==> config.mk <==
export PLATFORM = asap7
export DESIGN_NAME = pwm_speed_ctrl
export DESIGN_NICKNAME = d
export VERILOG_FILES = /design/src/rtl/pwm_pkg.sv /design/src/rtl/btn_debounce.sv /design/src/rtl/pwm_speed_ctrl.sv
export SDC_FILE = /design/constraint.sdc
export NUM_CORES = 1
export LEC_CHECK = 0
export ABC_AREA = 1
export BUFFER_PORTS_ARGS = -buffer_cell BUFx2_ASAP7_75t_R
export CORE_ASPECT_RATIO = 1.75
export CORE_MARGIN = 1.2
export CORE_UTILIZATION = 57
export CORNER = TC
export CTS_CLUSTER_DIAMETER = 8
export CTS_CLUSTER_SIZE = 28
export DETAILED_ROUTE_END_ITERATION = 16
export PLACE_DENSITY = 0.76
export SKIP_CTS_REPAIR_TIMING = 1
export SYNTH_ARGS = -nofsm -noshare
export SYNTH_HDL_FRONTEND = slang
export SYNTH_HIERARCHICAL = 1
export SYNTH_MINIMUM_KEEP_SIZE = 0
export SYNTH_SLANG_ARGS = --single-unit
==> constraint.sdc <==
# times in ps, capacitances in fF
create_clock -name clk -period 820 [get_ports clk]
set_clock_uncertainty 15 [all_clocks]
set_input_delay 41 -clock clk [delete_from_list [all_inputs] [get_ports clk]]
set_output_delay 41 -clock clk [all_outputs]
set_load 2 [all_outputs]
==> src/rtl/pwm_pkg.sv <==
// rtl/pwm_pkg.sv - shared types and constants for the PWM speed command stage
package pwm_pkg;

    typedef enum logic [1:0] {
        IDLE = 2'd0,
        UP   = 2'd1,
        DOWN = 2'd2,
        HOLD = 2'd3
    } state_t;

    localparam int SPEED_W_DEFAULT = 3;
    localparam logic [SPEED_W_DEFAULT-1:0] SPEED_MAX = '1;

endpackage

==> src/rtl/btn_debounce.sv <==
// rtl/btn_debounce.sv - two-flop synchroniser, debounce counter and press pulse for one button
module btn_debounce
    import pwm_pkg::*;
#(
    parameter int DEBOUNCE_CYCLES = 1000
) (
    input  logic clk,
    input  logic rst_n,
    input  logic btn,
    output logic press
);

    localparam int CW = $clog2(DEBOUNCE_CYCLES);
    localparam logic [CW-1:0] CNT_LAST = CW'(DEBOUNCE_CYCLES - 1);

    logic          sync_q1;
    logic          sync_q2;
    logic          level;
    logic [CW-1:0] cnt;

    always_ff @(posedge clk or negedge rst_n) begin
        if (!rst_n) begin
            sync_q1 <= 1'b0;
            sync_q2 <= 1'b0;
            level   <= 1'b0;
            cnt     <= '0;
            press   <= 1'b0;
        end else begin
            sync_q1 <= btn;
            sync_q2 <= sync_q1;
            press   <= 1'b0;
            if (sync_q2 == level) begin
                cnt <= '0;
            end else if (cnt == CNT_LAST) begin
                // Level flips and only a rising flip produces a press event
                cnt   <= '0;
                level <= sync_q2;
                press <= sync_q2;
            end else begin
                cnt <= cnt + 1'b1;
            end
        end
    end

endmodule

==> src/rtl/pwm_speed_ctrl.sv <==
// rtl/pwm_speed_ctrl.sv - button-driven saturating target with timed soft-start/soft-stop ramp
module pwm_speed_ctrl
    import pwm_pkg::*;
#(
    parameter int DEBOUNCE_CYCLES = 1000,
    parameter int RAMP_CYCLES     = 100000,
    parameter int SPEED_W         = SPEED_W_DEFAULT
) (
    input  logic               clk,
    input  logic               rst_n,
    input  logic               btn_up,
    input  logic               btn_dn,
    input  logic               btn_stop,
    output logic [SPEED_W-1:0] speed,
    output logic               enable,
    output logic [SPEED_W-1:0] target,
    output logic               busy
);

    localparam int RW = $clog2(RAMP_CYCLES);
    localparam logic [RW-1:0]      RAMP_LAST = RW'(RAMP_CYCLES - 1);
    localparam logic [SPEED_W-1:0] SPD_MAX   = '1;

    logic          up_p;
    logic          dn_p;
    logic          stop_p;
    state_t        state;
    state_t        state_nx;
    logic [RW-1:0] ramp_cnt;

    btn_debounce #(.DEBOUNCE_CYCLES(DEBOUNCE_CYCLES)) u_db_up (
        .clk   (clk),
        .rst_n (rst_n),
        .btn   (btn_up),
        .press (up_p)
    );

    btn_debounce #(.DEBOUNCE_CYCLES(DEBOUNCE_CYCLES)) u_db_dn (
        .clk   (clk),
        .rst_n (rst_n),
        .btn   (btn_dn),
        .press (dn_p)
    );

    btn_debounce #(.DEBOUNCE_CYCLES(DEBOUNCE_CYCLES)) u_db_stop (
        .clk   (clk),
        .rst_n (rst_n),
        .btn   (btn_stop),
        .press (stop_p)
    );

    // Stop wins; opposing up/down presses cancel each other
    always_ff @(posedge clk or negedge rst_n) begin
        if (!rst_n) begin
            target <= '0;
        end else if (stop_p) begin
            target <= '0;
        end else if (up_p && !dn_p && target != SPD_MAX) begin
            target <= target + 1'b1;
        end else if (dn_p && !up_p && target != '0) begin
            target <= target - 1'b1;
        end
    end

    always_comb begin
        state_nx = IDLE;
        if (speed < target) begin
            state_nx = UP;
        end else if (speed > target) begin
            state_nx = DOWN;
        end else if (speed != '0) begin
            state_nx = HOLD;
        end
    end

    // Ramp timer restarts on any direction change so every step takes a full period
    always_ff @(posedge clk or negedge rst_n) begin
        if (!rst_n) begin
            state    <= IDLE;
            speed    <= '0;
            ramp_cnt <= '0;
            enable   <= 1'b0;
            busy     <= 1'b0;
        end else begin
            state  <= state_nx;
            enable <= (state_nx != IDLE);
            busy   <= (speed != target);
            if (state_nx != state || state_nx == IDLE || state_nx == HOLD) begin
                ramp_cnt <= '0;
            end else if (ramp_cnt == RAMP_LAST) begin
                ramp_cnt <= '0;
                if (state == UP) begin
                    speed <= speed + 1'b1;
                end else begin
                    speed <= speed - 1'b1;
                end
            end else begin
                ramp_cnt <= ramp_cnt + 1'b1;
            end
        end
    end

endmodule

==> impl_metrics.yaml, run 1 <==
setup_path:
  required_ps: 847
  timing_worst_setup_path_type: "reg -> reg"
  worstPathArrival_ps: 345
  start_kind: "register"
  rr_worst_depth: 7
  endpoint_kind: "register"
  crit_fanout: 10
  rrSetupSlack_ps: 502
sta:
  fin_tns_setup_ps: 0
  rsz0062_at_grt: "false"
  min_period_over_period_pct: 38.8
  maxSlewViolCount: 0
  hold_viol: 0
  fmax_ghz: 3.15
  setup_viol: 0
  setup_slack_ps: 502
  period_minus_slack_ps: 318
  max_slew.worst_pin.slew_ps: 223
  slew_headroom_pct: 30.2
route:
  wl_m2_um: 296
  wl_m4_um: 41
  antenna_left: 0
  avgViaCountPerCell: 5.62
  post_drt_wl_per_cell_um: 1.37
  dr_wl_m3_um: 517
  drt-total-wl_um: 869
  vias: 3559
  dr.pass1.iters: 3
  drcViolationCount: 0
  drtIter0Drc: 39
cells_and_area:
  n_antenna_cell: 0
  final_cell_area_um2: 69.4
  mostFrequentLayoutCells: "INVx1, DFFASRHQNx1, TIEHIx1"
  final_common_cell: "INVx1"
  nets: 533
  multiInputGateArea_um2: 29.6
  syn2layout_area_growth_pct: 14.1
  fillCellCount: 547
  drive_gt1_share_pct: 23.5
  seqCellArea_um2: 26.2
pwr:
  cellLeakagePower_nw: 48.9
  total_power_mw: 0.144
  power.density_nw_per_um2: 2070
  vdd.ir_drop.worst_mv: 0.703
clock_network:
  clkSlewWorstSetupHoldPaths_ps: 22
  clockBufferDepth: 2
  root_buffer: "BUFx4"
  numCtsBuffers: 9
  clock-sinks: 69
  clk_latency_ps: 62
  cts_tree: "built"
  htree_levels: 3
grt:
  grt_max_degree: 70
  grt_pass1_vias: 3422
  overflow: 0
  grt_pass1_wl_mm: 1.49
  grtUsageTotal_pct: 6.90
yosys:
  yosys.area.top_type_share_pct: 43.0
  synth.distinct_cells: 28
  synth_seq_area_share_pct: 43.0
  synth_cells: 435
  synthTopCellsByArea: "DFFASRHQNx1, NOR2x1, NAND2x1, XOR2x2, INVx1"
  avgSynthCellArea_um2: 0.140
  ys_warn_count: 35
  synth_area_um2: 60.8
  ys_seq_elements: 69
  synth_top_area_cell: "DFFASRHQNx1"
floorplan:
  fp.dieW_um: 10.2
  initial_core_util_pct: 58.3
  coreArea_um2: 104
  num_io_pins: 13
  std_cell_rows: 50
  dieArea_um2: 164
  die_h_um: 16.1
flow_run:
  drv_cap: 0
placement:
  numPortBuffers: 12
  placed_area_um2: 66.8
  hpwlAfterDp_um: 678
  gp_congestion: 0.571
  dp_slack_ps: 499
worst_hold_path:
  hold_class: "in -> async"
run_status:
  status: "finished clean"
==> routing by layer <==
layer | track usage [%] | share of wire (%) | vias up
M1 | - | - | 1455
M2 | 13.4 | 34 | 2003
M3 | 16.0 | 59 | 87
M4 | 1.65 | 4.7 | 14
M5 | 2.06 | 1.6 | 0
M6 | 0 | 0 | 0
M7 | 0 | 0 | -
==> layout make-up <==
type                       count  share of cell area, %
inverter                      88                   6.05
timing repair buffer          22                   2.33
clock buffer                  14                   2.48
clock inverter                 2                  0.231
multi-input combinational    269                   42.7
tie                           69                   4.35
sequential                    69                   37.7
tap                          100                   4.20
==> Yosys cell counts (all sizes together) <==
cell	count
AND2	9
AND3	15
AND4	3
AO21	11
AOI21	17
AOI211	1
AOI22	2
BUF	5
DFFASRHQN	69
INV	88
NAND2	52
NAND3	12
NOR2	61
NOR3	8
OA21	13
OA211	1
OAI21	22
OAI22	1
OR2	1
OR3	13
TIEHI	4
XNOR2	4
XOR2	23
==> sequential cells by signal, summed over array words and instances (netlist names), 2 cells and up <==
| name | flops |
|---|---|
| u_db_up/cnt | 10 |
| target | 3 |
| state | 2 |
| ramp_cnt | 17 |
| u_db_stop/cnt | 10 |
| u_db_dn/cnt | 10 |
| speed | 3 |
==> cell families after synthesis <==
group                     after synthesis  synth area share (%)
xor gates and xnor gates               27                  7.12
buffers and inverters                  93                  8.01
and+or+nand+nor                       174                  29.1
AOI/OAI and AO/OA                      68                  12.4
other                                   4                 0.288
DFF                                    69                  43.0
==> path summary, 6_finish.rpt <==
| path | from | end |
|---|---|---|
| worst min-delay path | rst_n | ramp_cnt[16] |
| min in group clk | btn_dn | u_db_dn/sync_q1 |
| worst min register to register | u_db_up/sync_q1 | u_db_up/sync_q2 |
| worst max-delay path | target[1] | ramp_cnt[7] |
| max in group asynchronous | rst_n | u_db_dn/cnt[5] |
| worst max register to register | target[1] | ramp_cnt[7] |
==> per-stage QoR <==
| stage | std cells | util [%] | hold slack (ps) |
|---|---|---|---|
| final | 633 | 66.6 | 5.29 |
| after global routing | 633 | 66.6 | 9.53 |
| after CTS | 624 | 65.9 | -38.8 |
| after detailed placement | 608 | 64.1 | 31.5 |
| after global placement | 608 | 64.1 | 31.4 |
| after floorplan | 500 | - | 4.84 |
==> worst max-delay path: stages (launching register included) <==
cell	delay, ps
DFFASRHQNx1	95
INVx2	39
AOI22x1	18
OAI21x1	33
NAND2x2	20
NAND2x2	27
NAND2x2	31
NOR2x1	16
==> report_power, final <==
part	switching, mW	internal, mW	total (mW)
logic	0.00719	0.00284	0.0101
registers	0.00184	0.0586	0.0605
clock network	0.0339	0.0391	0.0731
(Power assumes the default switching activity.)
==> run 2, diff against run 1 <==
--- a/config.mk
+++ b/config.mk
@@ -9,12 +9,12 @@
 export BUFFER_PORTS_ARGS = -buffer_cell BUFx2_ASAP7_75t_R
 export CORE_ASPECT_RATIO = 1.75
 export CORE_MARGIN = 1.2
-export CORE_UTILIZATION = 57
+export CORE_UTILIZATION = 56
 export CORNER = TC
 export CTS_CLUSTER_DIAMETER = 8
 export CTS_CLUSTER_SIZE = 28
 export DETAILED_ROUTE_END_ITERATION = 16
-export PLACE_DENSITY = 0.76
+export PLACE_DENSITY = 0.78
 export SKIP_CTS_REPAIR_TIMING = 1
 export SYNTH_ARGS = -nofsm -noshare
 export SYNTH_HDL_FRONTEND = slang
==> constraint.sdc (replaced) <==
# times in ps, capacitances in fF
create_clock -name clk -period 280 [get_ports clk]
set_clock_uncertainty 15 [all_clocks]
set_input_delay 14 -clock clk [delete_from_list [all_inputs] [get_ports clk]]
set_output_delay 14 -clock clk [all_outputs]
set_load 2 [all_outputs]
==> run 2 against run 1 <==
Effect of this change:
- critical path depth did not move
- non-clock buffer count is 34 higher
- first-iteration DRC count did not move
- final cell count up 5.4%
- maximum frequency is 16% higher
- global-route usage is 0.29 points higher
- utilization grew 2.2 points
- sequential share of layout area fell by 1.7 points
- critical path type unchanged
- largest cell class unchanged
==> impl_metrics.yaml, run 2 (synthesis results as in run 1) <==
placement:
  gp_congestion: 0.571
  numPortBuffers: 12
  placed_area_um2: 69.0
  hpwlAfterDp_um: 730
setup_path:
  r2r-end: "ramp_cnt[12]"
  r2r-start: "target[1]"
  crit_fanout: 10
  timing_worst_setup_path_type: "reg -> reg"
  rrSetupSlack_ps: 6
  rr_worst_depth: 7
  worstPathArrival_ps: 302
  required_ps: 308
  endpoint_kind: "register"
  start_kind: "register"
clock_network:
  htree_levels: 3
  clock-sinks: 69
  root_buffer: "BUFx4"
  clkSlewWorstSetupHoldPaths_ps: 24
  clockBufferDepth: 2
  cts_tree: "built"
  numCtsBuffers: 9
  clk_latency_ps: 63
floorplan:
  dieArea_um2: 166
  fp.dieW_um: 10.3
  num_io_pins: 13
  coreArea_um2: 106
  std_cell_rows: 50
  initial_core_util_pct: 57.5
  die_h_um: 16.2
cells_and_area:
  fillCellCount: 564
  largest_reg_flops: 17
  regMostFlops: "ramp_cnt"
  seqCellArea_um2: 26.2
  n_antenna_cell: 0
  syn2layout_area_growth_pct: 19.6
  final_cell_area_um2: 72.7
  multiInputGateArea_um2: 29.8
  nets: 567
  drive_gt1_share_pct: 28.6
  final_common_cell: "INVx1"
  mostFrequentLayoutCells: "INVx1, DFFASRHQNx1, TIEHIx1"
grt:
  grt_pass1_vias: 3783
  grt_max_degree: 51
  grtUsageTotal_pct: 7.19
  grt_pass1_wl_mm: 1.60
  overflow: 0
route:
  drt-total-wl_um: 936
  drtIter0Drc: 39
  drcViolationCount: 0
  antenna_left: 0
  post_drt_wl_per_cell_um: 1.40
  wl_m2_um: 306
  wl_m4_um: 37
  dr.max_layer_used: "M5"
  avgViaCountPerCell: 5.68
  dr.pass1.iters: 4
  dr_wl_m3_um: 572
  vias: 3786
sta:
  fmax_ghz: 3.65
  fin_tns_setup_ps: 0
  max_slew.worst_pin.slew_ps: 98.1
  slew_headroom_pct: 69.3
  setup_viol: 0
  min_period_over_period_pct: 97.8
  hold_viol: 0
  rsz0062_at_grt: "false"
  maxSlewViolCount: 0
  period_minus_slack_ps: 274
pwr:
  power.density_nw_per_um2: 6000
  vdd.ir_drop.worst_mv: 2.19
  cellLeakagePower_nw: 55.4
run_status:
  status: "finished clean"
worst_hold_path:
  hold_class: "in -> async"
flow_run:
  drv_cap: 0
==> run 2: layout make-up <==
type	instances	share of cell area, %
clock buffer	13	2.35
clock inverter	3	0.381
inverter	88	5.78
multi-input combinational	269	40.9
sequential	69	36.0
tap	100	4.01
tie	69	4.15
timing repair buffer	56	6.42
==> run 2: power by group <==
group	leakage, nW	internal, mW	switching [mW]	total (mW)
registers	10.1	0.172	0.00558	0.177
logic	42.8	0.0108	0.0221	0.0330
clock network	2.57	0.120	0.106	0.226
total	55.4	0.302	0.134	0.436
==> run 2: critical path, cell delays in order, from the launching register on <==
cell	delay, ps
DFFASRHQNx1	78
XOR2x2	46
NOR2x2	14
AOI21x1	17
NAND2x2	15
NAND2x2	21
NAND2x2	26
NOR2x1	18
==> run 2: routing by layer <==
metal	vias to the layer above	global-route usage (%)
M1	1523	-
M2	2148	12.5
M3	95	18.0
M4	20	1.59
M5	0	2.29
M6	0	0
M7	-	0
==> run 2: metrics by stage <==
step	setup slack [ps]	total power, mW	instances	hold slack (ps)	utilization (%)
3_5_place_dp	4.94	0.210	631	4.60	65.3
2_1_floorplan	2.19	0.201	500	-22.2	-
6_report	6.22	0.436	667	8.63	68.8
4_1_cts	2.77	0.434	647	-66.3	67.1
3_3_place_gp	10.2	0.210	631	4.43	65.3
5_1_grt	1.06	0.452	667	5.89	68.8
==> run 2: worst max path at each step <==
stage / from / to / slack (ps) / cells after the start
6_report: target[1] / ramp_cnt[12] / 6 / 7
5_1_grt: target[1] / ramp_cnt[15] / 1 / 7
4_1_cts: speed[1] / ramp_cnt[3] / 3 / 7
3_5_place_dp: speed[1] / ramp_cnt[3] / 5 / 7
3_3_place_gp: speed[1] / ramp_cnt[8] / 10 / 7
2_1_floorplan: ramp_cnt[0] / ramp_cnt[10] / 2 / 7
